**src/rtl/cartoon_pkg.sv**
```systemverilog
// Shared definitions for the cartoon pipeline.
//   mode_e    : effect select carried through the pipe
//   WHITE_MAX : all-ones source for the edge-map background colour
package cartoon_pkg;

    typedef enum logic [1:0] {
        MODE_BYPASS  = 2'd0,
        MODE_CLASSIC = 2'd1,
        MODE_POSTER  = 2'd2,
        MODE_EDGEMAP = 2'd3
    } mode_e;

    localparam int MAX_DW = 32;
    localparam logic [MAX_DW-1:0] WHITE_MAX = '1;

endpackage

```
**src/rtl/cartoon_pipe_posterize_ch.sv**
```systemverilog
// Combinational posterize of one colour channel.
//   x : channel value in
//   y : top QB bits of x replicated downward to fill DW bits
// QB == DW degenerates to a straight copy.
module posterize_ch #(
    parameter int DW = 8,
    parameter int QB = 3
) (
    input  logic [DW-1:0] x,
    output logic [DW-1:0] y
);

    // Bit i takes the kept bit at the same position modulo QB, counted from the MSB.
    for (genvar i = 0; i < DW; i++) begin : g_bit
        assign y[i] = x[DW-1 - ((DW-1-i) % QB)];
    end

endmodule

```
**src/rtl/cartoon_pipe.sv**
```systemverilog
// Two-stage cartoon effect pipeline.
//   clk, rst            : pixel clock, synchronous active-high reset
//   en, mode            : effect enable (per pixel) and effect mode (shadowed)
//   edge_thresh         : edge when cartoon_edge > threshold (shadowed)
//   edge_color          : {R,G,B} painted on edge pixels (shadowed)
//   in_valid, in_sof    : input qualifier / first pixel of frame
//   r, g, b             : camera pixel
//   cartoon_edge/_blur  : edge magnitude and blurred pixel
//   pass_in/pass_thru   : sideband, delayed with the pixel
//   out_valid, out_sof  : output qualifiers, 2 cycles after input
//   outR, outG, outB    : result pixel
//   edge_count          : saturating edge-pixel count of last completed frame
module cartoon_pipe
    import cartoon_pkg::*;
#(
    parameter int DW = 8,
    parameter int EW = 8,
    parameter int QB = 3,
    parameter int PW = 24,
    parameter int CW = 20
) (
    input  logic            clk,
    input  logic            rst,
    input  logic            en,
    input  logic [1:0]      mode,
    input  logic [EW-1:0]   edge_thresh,
    input  logic [3*DW-1:0] edge_color,
    input  logic            in_valid,
    input  logic            in_sof,
    input  logic [DW-1:0]   r,
    input  logic [DW-1:0]   g,
    input  logic [DW-1:0]   b,
    input  logic [EW-1:0]   cartoon_edge,
    input  logic [3*DW-1:0] cartoon_blur,
    input  logic [PW-1:0]   pass_in,
    output logic            out_valid,
    output logic            out_sof,
    output logic [DW-1:0]   outR,
    output logic [DW-1:0]   outG,
    output logic [DW-1:0]   outB,
    output logic [PW-1:0]   pass_thru,
    output logic [CW-1:0]   edge_count
);

    localparam int STAGES = 2;
    localparam logic [DW-1:0] WHITE = WHITE_MAX[DW-1:0];

    // Frame-start shadow of the configuration
    mode_e          sh_mode;
    logic [EW-1:0]  sh_thresh;
    logic [3*DW-1:0] sh_color;

    logic           load;
    mode_e          eff_mode;
    logic [EW-1:0]  eff_thresh;
    logic [3*DW-1:0] eff_color;

    // The sof pixel itself already runs with the freshly loaded settings.
    assign load = in_valid && in_sof;

    always_comb begin
        eff_mode   = sh_mode;
        eff_thresh = sh_thresh;
        eff_color  = sh_color;
        if (load) begin
            eff_mode   = mode_e'(mode);
            eff_thresh = edge_thresh;
            eff_color  = edge_color;
        end
    end

    // Posterize, one instance per channel ([2]=R, [1]=G, [0]=B)
    logic [2:0][DW-1:0] blur_ch, post_ch;
    assign blur_ch = cartoon_blur;

    for (genvar ch = 0; ch < 3; ch++) begin : g_post
        posterize_ch #(.DW(DW), .QB(QB)) u_post (
            .x (blur_ch[ch]),
            .y (post_ch[ch])
        );
    end

    // Stage 1 registers
    logic [STAGES:1] vld_pipe, sof_pipe;
    logic            s1_en, s1_edge;
    mode_e           s1_mode;
    logic [3*DW-1:0] s1_color, s1_pix, s1_blur, s1_post;
    logic [PW-1:0]   s1_pass;

    // Stage 2 registers
    logic [3*DW-1:0] out_rgb;
    logic [3*DW-1:0] sel;

    always_comb begin
        sel = s1_pix;
        if (s1_en) begin
            case (s1_mode)
                MODE_CLASSIC: sel = s1_edge ? s1_color : s1_blur;
                MODE_POSTER:  sel = s1_edge ? s1_color : s1_post;
                MODE_EDGEMAP: sel = s1_edge ? s1_color : {3{WHITE}};
                default:      sel = s1_pix;
            endcase
        end
    end

    always_ff @(posedge clk) begin
        if (rst) begin
            sh_mode   <= MODE_BYPASS;
            sh_thresh <= '0;
            sh_color  <= '0;
            vld_pipe  <= '0;
            sof_pipe  <= '0;
            s1_en     <= 1'b0;
            s1_edge   <= 1'b0;
            s1_mode   <= MODE_BYPASS;
            s1_color  <= '0;
            s1_pix    <= '0;
            s1_blur   <= '0;
            s1_post   <= '0;
            s1_pass   <= '0;
            out_rgb   <= '0;
            pass_thru <= '0;
        end else begin
            if (load) begin
                sh_mode   <= eff_mode;
                sh_thresh <= eff_thresh;
                sh_color  <= eff_color;
            end
            vld_pipe  <= {vld_pipe[1], in_valid};
            sof_pipe  <= {sof_pipe[1], in_valid && in_sof};
            s1_en     <= en;
            s1_edge   <= cartoon_edge > eff_thresh;
            s1_mode   <= eff_mode;
            s1_color  <= eff_color;
            s1_pix    <= {r, g, b};
            s1_blur   <= cartoon_blur;
            s1_post   <= post_ch;
            s1_pass   <= pass_in;
            out_rgb   <= sel;
            pass_thru <= s1_pass;
        end
    end

    assign out_valid = vld_pipe[2];
    assign out_sof   = sof_pipe[2];
    assign outR      = out_rgb[3*DW-1 -: DW];
    assign outG      = out_rgb[2*DW-1 -: DW];
    assign outB      = out_rgb[DW-1:0];

    // Edge counter runs off stage 1 so edge_count moves together with out_sof.
    // Edges are counted regardless of en or mode.
    logic [CW-1:0] run_cnt;

    always_ff @(posedge clk) begin
        if (rst) begin
            run_cnt    <= '0;
            edge_count <= '0;
        end else if (vld_pipe[1] && sof_pipe[1]) begin
            edge_count <= run_cnt;
            run_cnt    <= s1_edge ? CW'(1) : '0;
        end else if (vld_pipe[1] && s1_edge && (run_cnt != '1)) begin
            run_cnt <= run_cnt + CW'(1);
        end
    end

endmodule

```
**config.mk**
```make
export PLATFORM = ihp-sg13g2
export DESIGN_NAME = cartoon_pipe
export DESIGN_NICKNAME = d
export VERILOG_FILES = /design/src/rtl/cartoon_pkg.sv /design/src/rtl/cartoon_pipe_posterize_ch.sv /design/src/rtl/cartoon_pipe.sv
export SDC_FILE = /design/constraint.sdc
export NUM_CORES = 1
export LEC_CHECK = 0
export BUFFER_PORTS_ARGS = -buffer_cell sg13g2_buf_2
export CORE_AREA = 18 18 194 197
export DETAILED_ROUTE_END_ITERATION = 7
export DIE_AREA = 0 0 212 215
export HOLD_SLACK_MARGIN = 0.05
export PLACE_DENSITY = 0.82
export SETUP_SLACK_MARGIN = 0.4
export SLEW_MARGIN = 20
export SYNTH_ARGS = -nofsm -noshare
export SYNTH_HDL_FRONTEND = slang
export SYNTH_SLANG_ARGS = --single-unit
```
**constraint.sdc**
```tcl
create_clock -name clk -period 1.59 [get_ports clk]
set_input_delay 0.159 -clock clk [delete_from_list [all_inputs] [get_ports clk]]
set_output_delay 0.159 -clock clk [all_outputs]
set_load 0.02 [all_outputs]
```
**ihp-sg13g2_excerpts/config.mk**
```make
# From ihp-sg13g2/config.mk (excerpt)
# A value set with ?= is a default, which the design's own settings replace.
export DONT_USE_CELLS += \
sg13g2_lgcp_1 \
sg13g2_sighold \
sg13g2_slgcp_1 \
sg13g2_dfrbp_2
export CORE_MARGIN ?= 17.5
export PLACE_DENSITY ?= 0.65
export MIN_ROUTING_LAYER    ?= Metal2
export MAX_ROUTING_LAYER    ?= Metal5
```
**ihp-sg13g2_excerpts/tech.lef**
```lef
# From ihp-sg13g2/lef/sg13g2_tech.lef (excerpt)
LAYER Metal1
  TYPE ROUTING ;
  DIRECTION HORIZONTAL ;
  PITCH 0.42 ;
  WIDTH 0.16 ;
END Metal1
LAYER Metal2
  TYPE ROUTING ;
  DIRECTION VERTICAL ;
  PITCH 0.48 ;
  WIDTH 0.20 ;
END Metal2
LAYER Metal3
  TYPE ROUTING ;
  DIRECTION HORIZONTAL ;
  PITCH 0.42 ;
  WIDTH 0.20 ;
END Metal3
LAYER Metal4
  TYPE ROUTING ;
  DIRECTION VERTICAL ;
  PITCH 0.48 ;
  WIDTH 0.20 ;
END Metal4
LAYER Metal5
  TYPE ROUTING ;
  DIRECTION HORIZONTAL ;
  PITCH 0.42 ;
  WIDTH 0.20 ;
END Metal5
# From ihp-sg13g2/lef/sg13g2_stdcell.lef (excerpt)
SITE CoreSite
  CLASS CORE ;
  SIZE 0.48 BY 3.78 ;
END CoreSite
```
**ihp-sg13g2_excerpts/setRC.tcl**
```tcl
# From ihp-sg13g2/setRC.tcl (excerpt)
# Resistance in kohm and capacitance in pF, per um of wire. Final timing uses extracted values instead.
set_layer_rc -layer Metal2 -resistance 2.53519E-03 -capacitance 1.69121E-04
set_layer_rc -layer Metal3 -resistance 1.54329E-03 -capacitance 1.82832E-04
set_layer_rc -layer Metal4 -resistance 6.31424E-04 -capacitance 1.66454E-04
set_layer_rc -layer Metal5 -resistance 6.84051E-04 -capacitance 8.57431E-05
set_wire_rc -signal -resistance 2.07259E-03 -capacitance 1.73072E-04
set_wire_rc -clock -resistance 2.48603E-03 -capacitance 1.44812E-04
```
**ihp-sg13g2_excerpts/cells.lib**
```liberty
/* An excerpt, not the whole library; the values are those that the flow read. It holds, for a
   selection of cell families, the type with the most total area after synthesis (run 1). Some cells
   of the worst setup path after layout (run 1) are included. Delay tables are given for some arcs
   of that path, cut to the rows and columns near its slews and loads. Where several tables fit an
   arc's edges, the slowest sets its delay; tables that set no delay on this path are left out.
   Further tables are examples, with their first few index points only. Other cells, attributes and
   tables are omitted. */
/* ihp-sg13g2/lib/sg13g2_stdcell_typ_1p20V_25C.lib */
library (sg13g2_stdcell_typ_1p20V_25C) {
  delay_model : table_lookup;
  capacitive_load_unit (1,pf);
  leakage_power_unit : "1pW";
  time_unit : "1ns";
  voltage_unit : "1V";
  nom_temperature : 25;
  nom_voltage : 1.2;
  operating_conditions (sg13g2_stdcell_typ_1p20V_25C) {
    process : 1;
    temperature : 25;
    voltage : 1.2;
  }
  power_lut_template (POWER_7x7ds1) {
    variable_1 : input_transition_time;
    variable_2 : total_output_net_capacitance;
  }
  lu_table_template (TIMING_DELAY_7x7ds1) {
    variable_1 : input_net_transition;
    variable_2 : total_output_net_capacitance;
  }
  power_lut_template (passive_POWER_7x1ds1) {
    variable_1 : input_transition_time;
  }
  cell (sg13g2_a21oi_1) {
    area : 9.072;
    cell_leakage_power : 114.477;
    pin (Y) {
      direction : "output";
      function : "!((A1*A2)+B1)";
      max_capacitance : 0.3;
      internal_power () {
        related_pin : "B1";
        rise_power (POWER_7x7ds1) {
          index_1 ("0.0186, 0.0966, 0.174");
          index_2 ("0.001, 0.0234, 0.039");
          values ( \
            "0.00220478, 0.00264468, 0.0026041", \
            "0.00214634, 0.00240001, 0.00244723", \
            "0.00229774, 0.00232475, 0.00238325" \
          );
        }
      }
    }
    pin (A1) {
      direction : "input";
      capacitance : 0.00301392;
      rise_capacitance : 0.00298592;
      fall_capacitance : 0.00304192;
    }
    pin (A2) {
      direction : "input";
      capacitance : 0.00304949;
      rise_capacitance : 0.00309582;
      fall_capacitance : 0.00300316;
    }
    pin (B1) {
      direction : "input";
      capacitance : 0.00287829;
      rise_capacitance : 0.0029488;
      fall_capacitance : 0.00280779;
    }
  }
  cell (sg13g2_buf_1) {
    area : 7.2576;
    pin (X) {
      direction : "output";
      function : "A";
      max_capacitance : 0.3;
      timing () {
        related_pin : "A";
        timing_sense : positive_unate;
        timing_type : combinational;
        cell_fall (TIMING_DELAY_7x7ds1) {
          index_1 ("0.0966, 0.174");
          index_2 ("0.001, 0.0234, 0.039");
          values ( \
            "0.0854813, 0.142136, 0.177085", \
            "0.105421, 0.163464, 0.198522" \
          );
        }
      }
    }
    pin (A) {
      direction : "input";
      capacitance : 0.00226339;
      rise_capacitance : 0.00229273;
      fall_capacitance : 0.00223405;
    }
  }
  cell (sg13g2_dfrbpq_1) {
    area : 48.9888;
    cell_leakage_power : 510.516;
    pin (Q) {
      direction : "output";
      function : "IQ";
      max_capacitance : 0.3;
    }
    pin (CLK) {
      direction : "input";
      capacitance : 0.00276968;
      rise_capacitance : 0.00296935;
      fall_capacitance : 0.00253673;
      internal_power () {
        rise_power (passive_POWER_7x1ds1) {
          index_1 ("0.0186, 0.0966, 0.174");
          values ( \
            "0.0110468, 0.0106605, 0.0106869" \
          );
        }
      }
    }
    pin (D) {
      direction : "input";
      capacitance : 0.00141962;
      rise_capacitance : 0.00140953;
      fall_capacitance : 0.00142972;
    }
    pin (RESET_B) {
      direction : "input";
      capacitance : 0.00508666;
      rise_capacitance : 0.00509659;
      fall_capacitance : 0.00507838;
    }
    ff (IQ,IQN) {
      clear : "RESET_B'";
      clocked_on : "CLK";
      next_state : "D";
    }
  }
  cell (sg13g2_dfrbpq_2) {
    area : 50.8032;
    pin (Q) {
      direction : "output";
      function : "IQ";
      max_capacitance : 0.6;
      timing () {
        related_pin : "CLK";
        timing_sense : non_unate;
        timing_type : rising_edge;
        cell_rise (TIMING_DELAY_7x7ds1) {
          index_1 ("0.0186, 0.0966");
          index_2 ("0.001, 0.0468, 0.078");
          values ( \
            "0.167479, 0.239245, 0.282804", \
            "0.205028, 0.276785, 0.320311" \
          );
        }
      }
    }
    pin (CLK) {
      direction : "input";
      capacitance : 0.00277906;
      rise_capacitance : 0.00297907;
      fall_capacitance : 0.00254571;
    }
    pin (D) {
      direction : "input";
      capacitance : 0.00142328;
      rise_capacitance : 0.00141333;
      fall_capacitance : 0.00143324;
    }
    pin (RESET_B) {
      direction : "input";
      capacitance : 0.00513072;
      rise_capacitance : 0.00514108;
      fall_capacitance : 0.00512209;
    }
    ff (IQ,IQN) {
      clear : "RESET_B'";
      clocked_on : "CLK";
      next_state : "D";
    }
  }
  cell (sg13g2_nand2_1) {
    area : 7.2576;
    cell_leakage_power : 81.2456;
    pin (Y) {
      direction : "output";
      function : "!(A*B)";
      max_capacitance : 0.3;
    }
    pin (A) {
      direction : "input";
      capacitance : 0.00288593;
      rise_capacitance : 0.00292764;
      fall_capacitance : 0.00284422;
    }
    pin (B) {
      direction : "input";
      capacitance : 0.00297812;
      rise_capacitance : 0.00309603;
      fall_capacitance : 0.0028602;
    }
  }
  cell (sg13g2_nand4_1) {
    area : 10.8864;
    pin (Y) {
      direction : "output";
      function : "!(A*B*C*D)";
      max_capacitance : 0.3;
      timing () {
        related_pin : "C";
        timing_sense : negative_unate;
        timing_type : combinational;
        cell_fall (TIMING_DELAY_7x7ds1) {
          index_1 ("0.0966, 0.174, 0.3294");
          index_2 ("0.001, 0.0234");
          values ( \
            "0.10484, 0.287102", \
            "0.122763, 0.31317", \
            "0.149237, 0.359991" \
          );
        }
      }
    }
    pin (A) {
      direction : "input";
      capacitance : 0.00287103;
      rise_capacitance : 0.00290247;
      fall_capacitance : 0.00283958;
    }
    pin (B) {
      direction : "input";
      capacitance : 0.00301034;
      rise_capacitance : 0.00310698;
      fall_capacitance : 0.00291369;
    }
    pin (C) {
      direction : "input";
      capacitance : 0.00302907;
      rise_capacitance : 0.00313842;
      fall_capacitance : 0.00291972;
    }
    pin (D) {
      direction : "input";
      capacitance : 0.00299934;
      rise_capacitance : 0.00312127;
      fall_capacitance : 0.00287742;
    }
  }
  cell (sg13g2_nor2_2) {
    area : 10.8864;
    pin (Y) {
      direction : "output";
      function : "!(A+B)";
      max_capacitance : 0.3;
      timing () {
        related_pin : "B";
        timing_sense : negative_unate;
        timing_type : combinational;
        cell_rise (TIMING_DELAY_7x7ds1) {
          index_1 ("0.0186, 0.0966, 0.174");
          index_2 ("0.001, 0.0234");
          values ( \
            "0.0310609, 0.0993172", \
            "0.0515849, 0.133242", \
            "0.062146, 0.161613" \
          );
        }
      }
    }
    pin (A) {
      direction : "input";
      capacitance : 0.00580332;
      rise_capacitance : 0.0057576;
      fall_capacitance : 0.00584904;
    }
    pin (B) {
      direction : "input";
      capacitance : 0.00560432;
      rise_capacitance : 0.00575112;
      fall_capacitance : 0.00545751;
    }
  }
  cell (sg13g2_nor2b_1) {
    area : 9.072;
    cell_leakage_power : 130.258;
    pin (Y) {
      direction : "output";
      function : "!(A+!B_N)";
      max_capacitance : 0.3;
    }
    pin (A) {
      direction : "input";
      capacitance : 0.00292348;
      rise_capacitance : 0.00299738;
      fall_capacitance : 0.00284958;
    }
    pin (B_N) {
      direction : "input";
      capacitance : 0.00226593;
      rise_capacitance : 0.00229613;
      fall_capacitance : 0.00223574;
    }
  }
  cell (sg13g2_nor2b_2) {
    area : 12.7008;
    pin (Y) {
      direction : "output";
      function : "!(A+!B_N)";
      max_capacitance : 0.6;
      timing () {
        related_pin : "B_N";
        timing_sense : positive_unate;
        timing_type : combinational;
        cell_rise (TIMING_DELAY_7x7ds1) {
          index_1 ("0.0186, 0.0966, 0.174");
          index_2 ("0.001, 0.0468, 0.078");
          values ( \
            "0.0785573, 0.213982, 0.30378", \
            "0.116584, 0.252127, 0.34221", \
            "0.14183, 0.278166, 0.368214" \
          );
        }
      }
    }
    pin (A) {
      direction : "input";
      capacitance : 0.00567165;
      rise_capacitance : 0.00582798;
      fall_capacitance : 0.00551533;
    }
    pin (B_N) {
      direction : "input";
      capacitance : 0.00268047;
      rise_capacitance : 0.00272502;
      fall_capacitance : 0.00263592;
    }
  }
  cell (sg13g2_nor4_2) {
    area : 21.7728;
    pin (Y) {
      direction : "output";
      function : "!(A+B+C+D)";
      max_capacitance : 0.6;
      timing () {
        related_pin : "D";
        timing_sense : negative_unate;
        timing_type : combinational;
        cell_rise (TIMING_DELAY_7x7ds1) {
          index_1 ("0.0186, 0.0966");
          index_2 ("0.001, 0.0468");
          values ( \
            "0.0622659, 0.339914", \
            "0.0865372, 0.365531" \
          );
        }
      }
    }
    pin (A) {
      direction : "input";
      capacitance : 0.00575888;
      rise_capacitance : 0.00569235;
      fall_capacitance : 0.0058254;
    }
    pin (B) {
      direction : "input";
      capacitance : 0.00571716;
      rise_capacitance : 0.00569981;
      fall_capacitance : 0.0057345;
    }
    pin (C) {
      direction : "input";
      capacitance : 0.00567206;
      rise_capacitance : 0.00570015;
      fall_capacitance : 0.00564397;
    }
    pin (D) {
      direction : "input";
      capacitance : 0.00553397;
      rise_capacitance : 0.00571868;
      fall_capacitance : 0.00534926;
    }
  }
  cell (sg13g2_xor2_1) {
    area : 14.5152;
    pin (X) {
      direction : "output";
      function : "(A^B)";
      max_capacitance : 0.3;
      timing () {
        related_pin : "A";
        timing_sense : positive_unate;
        timing_type : combinational;
        when : "!B";
        cell_fall (TIMING_DELAY_7x7ds1) {
          index_1 ("0.0966, 0.174");
          index_2 ("0.001, 0.0234, 0.039");
          values ( \
            "0.116582, 0.179129, 0.214719", \
            "0.136023, 0.200303, 0.236138" \
          );
        }
      }
    }
    pin (A) {
      direction : "input";
      capacitance : 0.00574527;
      rise_capacitance : 0.00581365;
      fall_capacitance : 0.00567688;
    }
    pin (B) {
      direction : "input";
      capacitance : 0.00513561;
      rise_capacitance : 0.00521677;
      fall_capacitance : 0.00505445;
    }
  }
}
```
# Word-level counts from Yosys, hierarchy flattened
# Cells that the tools add are included.
[word_totals]
register_bits = 250
elab_cells = 39
in_bits = 119
ramBits = 0
n_memories = 0
latchBits = 0
rom_bits = 0
out_inout_bits = 70
[classes]
bitwise = 0
div_mod_pow = 0
mul = 0
order_cmp = 1
muxes = 11
n_eq_ne = 4
n_reduce_logical = 5
n_shift = 0
add_sub_neg = 1
[ops]
columns = ["cell", "count"]
rows = [
  ["$mux W24", 5],
  ["$pmux W24 S3", 1],
  ["$mux W20", 2],
  ["$add A20 B1 Y20 const B", 1],
  ["$ne A20 B20 Y1 const B", 1],
  ["$gt A8 B8 Y1", 1],
  ["$mux W8", 1],
  ["$eq A2 B2 Y1 const B", 2],
  ["$logic_and A1 B1 Y1", 4],
  ["$eq A2 B1 Y1 const B", 1],
  ["$mux W2", 1],
  ["$reduce_bool A2 Y1", 1],
  ["$mux W1", 1],
]

# Longest topological paths before layout
# Gate-level depths: netlist (run 1).
[depth]
word_depth = 4
ltp_mapped = 8

# By module
# A second synthesis (run 1) with hierarchy kept.
[hier_totals]
cells_unflattened = 925
hier_area_um2 = 17946.2
[modules_own_cells]
columns = ["mod", "cells_each", "instances", "area_per_inst_um2", "seq_area_each_um2"]
rows = [
  ["cartoon_pipe", 901, 1, 17772.0, 12247.2],
  ["posterize_ch", 8, 3, 58.1, 0.0],
]

# Worst setup path before layout (run 1)
# OpenSTA, ideal clock, no wires.
[synth_timing]
path_type = "register to register"
start = "register run_cnt[0]"
end = "register run_cnt[17]"
slack_ps = 392
path_stages_with_launch = 9
n_path_buf = 2
arrival_ps = 1077
cell_sequence = "dfrbpq_1 > buf_8 > nand3_1 > nor4_2 > nor2b_2 > buf_8 > nand4_1 > xor2_1 > nor2_2"
[synth_via]
elab_chain_len = 3
elab_cells_between_ends = 6
[synth_rtl]
columns = ["element", "line_no", "text"]
rows = [
  ["start, declared", "cartoon_pipe.sv:152", "logic [CW-1:0] run_cnt;"],
  ["start signal, assigned", "cartoon_pipe.sv:160", "run_cnt <= s1_edge ? CW'(1) : '0;"],
  ["start signal, assigned", "cartoon_pipe.sv:162", "run_cnt <= run_cnt + CW'(1);"],
  ["$add A20 B1 Y20 / $ne A20 B20 Y1 (equally long branches)", "cartoon_pipe.sv:162, cartoon_pipe.sv:161", ""],
  ["$mux W20 / $logic_and A1 B1 Y1 (equally long branches)", "cartoon_pipe.sv:161", "end else if (vld_pipe[1] && s1_edge && (run_cnt != '1)) begin"],
  ["$mux W20 / $reduce_bool A2 Y1 (equally long branches)", "--", ""],
]
# Parallel ways exist; a longest one is shown, timed or not. The select of a mux whose other input is x is not followed.
# A chain may end at the register's enable or synchronous reset.

# Worst setup path after layout (run 1)
[layout_timing]
start = "register run_cnt[1]"
end = "register run_cnt[17]"
# Same word-level chain as after synthesis.

# Use of the excerpt's cells after synthesis (run 1)
[synth_cells_by_type]
columns = ["cell_type", "count", "total_area_um2"]
rows = [
  ["dfrbpq_1", 226, 11071.5],
  ["a21oi_1", 124, 1124.9],
  ["nor2b_1", 106, 961.6],
  ["nand2_1", 112, 812.9],
  ["buf_1", 48, 348.4],
  ["xor2_1", 19, 275.8],
  ["nand4_1", 6, 65.3],
  ["nor2b_2", 2, 25.4],
  ["nor4_2", 1, 21.8],
  ["nor2_2", 1, 10.9],
  ["types not in the excerpt (19)", 222, 1979.3],
  ["all cells", 867, 16697.7],
]

# Cell delays on the worst setup path of the routed design (run 1)
# With extracted wires. A load is pins plus wire; the timer also models wire resistance, so a delay can differ from the table's value at that load.
[layout_launch]
path_type = "register to register"
launch_clk_at_ns = 0.2878
[layout_arcs]
columns = ["cell_type", "pins", "edge_in_out", "wire_delay_in_ns", "input_transition_ns", "fanout", "output_load_pF", "cell_delay_ns"]
rows = [
  ["dfrbpq_2", "CLK -> Q", "rise -> rise", 0.0000, 0.0249, 2, 0.0067, 0.1795],
  ["nand3_1", "C -> Y", "rise -> fall", 0.0001, 0.0291, 3, 0.0159, 0.1510],
  ["buf_1", "A -> X", "fall -> fall", 0.0002, 0.1498, 1, 0.0087, 0.1190],
  ["nor4_2", "D -> Y", "fall -> rise", 0.0002, 0.0395, 2, 0.0084, 0.1138],
  ["nor2b_2", "B_N -> Y", "rise -> rise", 0.0001, 0.1394, 6, 0.0257, 0.2037],
  ["nand4_1", "C -> Y", "rise -> fall", 0.0004, 0.1217, 1, 0.0080, 0.1681],
  ["xor2_1", "A -> X", "fall -> fall", 0.0001, 0.1248, 1, 0.0104, 0.1501],
  ["nor2_2", "B -> Y", "fall -> rise", 0.0002, 0.0862, 1, 0.0027, 0.0550],
]
[layout_capture]
arrival_ns = 1.4291
required_ns = 1.7541
slack_ns = 0.3250

==> results.yml, run 1 <==
floorplanning:
  die_y_microns: 215
  fp.coreArea_sq_um: 31200
  die_area_sq_um: 45600
  die_w_microns: 212
  initial_core_util_pct: 53.5
  io_pins: 189
  n_tap_cell: 0
  row_count: 47
logic_synthesis:
  netlist_top_cells_area: "dfrbpq_1, a21oi_1, nor2b_1"
  synth_warnings: 1
  yosysMostFrequentCell: "dfrbpq_1"
  ys.flop_type: "dfrbpq_1"
  synth_comb_area_leader: "simple AND/OR/NAND/NOR gates"
  synth_top_area_share_pct: 66.3
  synthXorXnorAreaFrac_pct: 1.91
  ys_ff_latch: 226
  synthCells: 867
  synth_cell_type_count: 29
  synth_top_area_cell: "dfrbpq_1"
  synth_mux_area_share_pct: 0.435
  synthSimpleGateAreaFrac_pct: 19.4
  syn_area_sq_um: 16700
  syn_area_per_cell_sq_um: 19.3
  synth_compound_area_share_pct: 8.68
  yosysSeqAreaShare_pct: 66.3
  synth_top_cells_by_count: "dfrbpq_1, a21oi_1, nand2_1"
setup_path:
  crit_type: "flip-flop to flip-flop"
  cpPeakStageDelay_ns: 0.20
  reg2reg_depth: 7
  cpMaxStageDelayCell: "nor2b_2"
  crit_path_start_kind: "flip-flop"
  cp_cell_sequence: "nand3_1 -> buf_1 -> nor4_2 -> nor2b_2 -> nand4_1 -> xor2_1 -> nor2_2"
  worstPathMaxFanout: 6
  crit_required_ns: 1.75
  arrival_ns: 1.43
  end_kind: "flip-flop"
routing:
  drtIter0Drc: 420
  avgViaCountPerCell: 5.24
  vias: 7619
  wl_per_cell_microns: 25.6
  drc: 0
  dr_wl_metal3_microns: 14600
  first_pass_iters: 5
  wl_metal2_microns: 20700
  ant_nets: 0
  routed_wl_microns: 37200
  routed-wl-metal4_microns: 1930
global_route:
  grt_pass1_vias: 7785
  track_usage_pct: 10.8
  antenna_found_initial: 0
  grt_max_degree: 9
  grt_pass1_wl_microns: 55800
  grt_overflow: 0
job:
  cap_viol_max_count: 0
layout:
  multi_input_area_sq_um: 5120
  nNetsFinal: 1572
  regArea_sq_um: 11100
  finalNonFillerCells: 1455
  area_growth_pct: 40.8
  nFillCells: 1223
  drive_above_1_share_pct: 18.9
  diodes: 0
power:
  p_leak_nw: 676
  power_density_nw_per_um2: 592
  max-vdd-ir-drop_v: 0.00530
clock_network:
  h-tree-depth: 3
  clk_transition_reported_paths_ns: 0.02
  insertion_delay_ns: 0.29
  cts_root_buf: "buf_8"
  cts_buffers: 38
  cts_tree: "done"
  cts_max_path_buffers: 3
  cts.sinks: 226
sta:
  finalMaxSlewViolations: 0
  final_min_period_over_clock_period_pct: 79.6
  setup_viol: 0
  slew_headroom_pct: 90.1
  fin_skew_ns: 0.00876
  tightest_slew_ns: 0.249
  drv_fanout: 0
  layout_min_cycle_time_ns: 1.27
  rsz0062_at_grt: "true"
  hold_viol_final: 0
  fmax_ghz: 0.790
  fin_setup_tns_ns: 0
place:
  place_inst: 1300
  globalplace.congestion: 0.579
  hpwl_microns: 24800
  port_buffers: 188
worst_hold_path:
  hold_depth: 3
  hold_path.class: "primary input to flip-flop"
status:
  status: "complete, no violations"
per-layer routing:
layer	track usage [%]	vias to the layer above	part of all wire, %
Metal1	-	3974	-
Metal2	29.3	3422	56
Metal3	14.9	223	39
Metal4	0.840	0	5.2
Metal5	0	-	0
sequential cells by signal, summed over array words and instances (netlist names):
signal      flops
s1_edge         1
s1_en           1
pass_thru      24
s1_mode         2
s1_pass        24
s1_pix         24
s1_blur        23
vld_pipe        2
sh_thresh       8
s1_post         1
sof_pipe        2
edge_count     20
out_rgb        24
run_cnt        20
s1_color       24
sh_color       24
sh_mode         2
worst max-delay path, delay by kind of cell, from the launching register on:
family        cells  cell delay (ns)
flops             1             0.18
xor+xnor          1             0.15
simple gates      5             0.69
buf+inv           1             0.12
cell type report:
cell class              instances  share of cell area, %
clock buffers                  42                   7.27
inverters                      10                  0.231
multi-input cells             572                   21.8
flip-flops and latches        226                   47.2
tie cells                     226                   6.98
repair buffers                379                   16.5
placed cells by master, fill, tap and decap left out, types with 4 or more instances in the layout:
cell type and instances:
nor2b_1 106, nand3_1 12, dfrbpq_1 211, xor2_1 19
buf_1 94, buf_16 33, a21oi_1 123, nand2_1 108
and2_1 5, inv_1 10, nand4_1 6, a221oi_1 4
tiehi 226, nand2b_1 13, nor3_1 20, o21ai_1 16
and3_1 9, nor2_1 100, dfrbpq_2 15, a22oi_1 5
nand2_2 4, buf_2 200, dlygate4sd3_1 82, buf_8 10
cells by family (layout without fill, tap and decap cells):
group                  count (synthesis)  count (layout)
other                                  1             226
XOR/XNOR                              22              22
buffers and inverters                 68             431
AND/OR/NAND/NOR                      392             392
flip-flops                           226             226
AO/OA/AOI/OAI                        154             154
multiplexers                           4               4
repair_timing:
item / 4_1_cts / 5_1_grt
endpoints found under the hold margin: 85 / 0
pin swaps: 12 / 23
setup buffers: 16 / 15
hold buffers: 82 / 0
setup endpoints to repair: 32 / 37
gates resized for setup: 15 / 20
stage by stage:
stage | area (sq um) | worst slack (ns) | total power [mW] | hold slack, ns | utilization (%)
after global routing | 23500 | 0.263 | 14.3 | 0.0527 | 75.3
after global placement | 20100 | 0.287 | 8.65 | 0.247 | 64.6
after detailed placement | 20100 | 0.202 | 8.67 | 0.248 | 64.6
after floorplan | 18300 | 0.422 | 8.41 | 0.246 | -
after CTS | 23400 | 0.389 | 13.9 | 0.0501 | 74.8
final | 23500 | 0.325 | 13.9 | 0.0657 | 75.3
final timing paths:
kind | from | slack [ns] | end
setup / recovery | run_cnt[1] | 0.32 | run_cnt[17]
hold / removal | edge_color[22] | 0.07 | s1_color[22]
setup reg to reg | run_cnt[1] | 0.32 | run_cnt[17]
hold reg to reg | s1_pass[14] | 0.26 | pass_thru[14]
power by group:
group          internal (mW)  switching, mW
combinational          0.382          0.424
clock                   3.42           1.69
sequential              7.94         0.0502
No activity file was read; power rests on OpenSTA's default activity.
==> run 2: changes to the inputs <==
CORE_AREA = 18 18 204 207   (was 18 18 194 197)
DIE_AREA = 0 0 222 225   (was 0 0 212 215)
PLACE_DENSITY = 0.77   (was 0.82)
clock period = 1.1 ns   (was 1.59 ns; I/O delays follow)
==> results.yml, run 2 (synthesized netlist as in run 1, its figures left out) <==
setup_path:
  crit_path_start_kind: "flip-flop"
  cpMostUsedCell: "buf_2"
  worstReg2RegEnd: "run_cnt[1]"
  crit_family: "buffers and inverters"
  crit_required_ns: 1.27
  cpMaxStageDelayCell: "dfrbpq_2"
  worstPathMaxFanout: 7
  path_depth: 9
  crit_type: "flip-flop to flip-flop"
  cp_cell_sequence: "nand4_1 -> buf_2 -> nor4_2 -> buf_2 -> a21oi_2 -> buf_1 -> nand2_2 -> xor2_1 -> nor2_1"
  r2r_setup_slack_ns: -0.08
  timing.rr.start: "run_cnt[17]"
  critPathBufInv: 3
  end_kind: "flip-flop"
  cpPeakStageDelay_ns: 0.19
  crit_start: "run_cnt[17]"
  reg2reg_depth: 9
  cp-endpoint: "run_cnt[1]"
  arrival_ns: 1.35
floorplanning:
  die_y_microns: 225
  fp.coreArea_sq_um: 34400
  row_count: 49
  initial_core_util_pct: 48.5
  die_area_sq_um: 50000
  io_pins: 189
  die_w_microns: 222
  n_tap_cell: 0
routing:
  ant_nets: 0
  first_pass_iters: 5
  drtIter0Drc: 653
  routed_wl_microns: 43900
  drc: 0
  vias: 8216
  wl_per_cell_microns: 28.4
  avgViaCountPerCell: 5.31
sta:
  setup_ws_ns: -0.0842
  setup_viol: 21
  finalMaxSlewViolations: 0
  drv_fanout: 0
  layout_min_cycle_time_ns: 1.18
  fin_skew_ns: 0.00611
  final_min_period_over_clock_period_pct: 108
  slew_headroom_pct: 90.6
  hold_viol_final: 0
  timing.hold.ws_ns: 0.139
  tightest_slew_ns: 0.237
  rsz0062_at_grt: "true"
  fin_setup_tns_ns: -0.940
  fmax_ghz: 0.844
status:
  violations: "negative setup slack"
  status: "finished with violations"
clock_network:
  cts_max_path_buffers: 3
  cts.sinks: 226
  cts_tree: "done"
  cts_root_buf: "buf_8"
  cts_buffers: 38
  clk_transition_reported_paths_ns: 0.03
  insertion_delay_ns: 0.29
  h-tree-depth: 3
layout:
  layout_commonest_cell: "tiehi"
  finalNonFillerCells: 1548
  drive_above_1_share_pct: 33.8
  mostFrequentLayoutCells: "tiehi, dfrbpq_1, buf_2, buf_1, nor2b_1"
  stdcell_area_sq_um: 26700
  diodes: 0
  nNetsFinal: 1665
  area_growth_pct: 59.9
global_route:
  grt_max_degree: 9
  grt_overflow: 0
  track_usage_pct: 10.2
  antenna_found_initial: 0
  grt_pass1_wl_microns: 58700
  grt_pass1_vias: 8041
power:
  max-vdd-ir-drop_v: 0.00944
  power_density_nw_per_um2: 775
  p_leak_nw: 777
place:
  port_buffers: 188
  globalplace.congestion: 0.558
  place_inst: 1354
  place_area_sq_um: 20800
  hpwl_microns: 25400
job:
  cap_viol_max_count: 0
worst_hold_path:
  hold_path.class: "primary input to flip-flop"
[run 2: cell types whose count changed in the layout (fill, tap and decap cells not counted), sizes merged]
cell,previous run,this run
dlygate4sd3,82,101
buf,339,413
[run 2: cell type report]
type / count / area [sq um]
flip-flops and latches: 226 / 11200
fillers: 1160 / 7710
repair buffers: 472 / 6310
multi-input cells: 572 / 5780
clock buffers: 42 / 1710
tie cells: 226 / 1640
inverters: 10 / 54.4
[run 2: worst min path at each step]
stage               startpoint       endpoint  slack [ns]  cells past startpoint
6_report                in_sof    sof_pipe[1]        0.14                      3
3_5_place_dp       s1_pass[13]  pass_thru[13]        0.25                      1
4_1_cts                 in_sof    sof_pipe[1]        0.11                      3
3_3_place_gp       s1_pass[14]  pass_thru[14]        0.25                      1
5_1_grt                 in_sof    sof_pipe[1]        0.13                      3
2_1_floorplan  cartoon_blur[0]     s1_blur[0]        0.20                      1
[run 2: where the power goes]
group,total [mW],switching (mW),internal (mW)
clock network,7.47,2.52,4.95
logic,1.62,0.763,0.856
registers,11.6,0.105,11.5
[run 2: what timing repair did]
item	CTS	global route
pin swaps	49	44
setup buffers	22	29
gates resized for setup	180	152
setup endpoints to repair	148	175
endpoints found under the hold margin	127	0
hold buffers	101	0
[run 2: per-layer routing]
layer / global-route usage (%) / up-vias / routed length [microns]
Metal1: - / 4163 / -
Metal2: 27.8 / 3767 / 25500
Metal3: 13.9 / 286 / 15700
Metal4: 0.671 / 0 / 2650
Metal5: 0 / - / 0
[run 2: through the flow]
step                power, mW  setup WS, ns  utilization [%]
floorplan                12.3       -0.0351                -
detailed placement       12.6        -0.172             60.5
global placement         12.6        -0.120             60.5
CTS                      20.4       -0.0836             74.1
finish                   20.7       -0.0842             77.6
global route             21.1        -0.155             77.6
[run 2: worst min-delay path, stage by stage]
cell and delay (ns):
buf_2 0.07, buf_1 0.12, and2_1 0.09
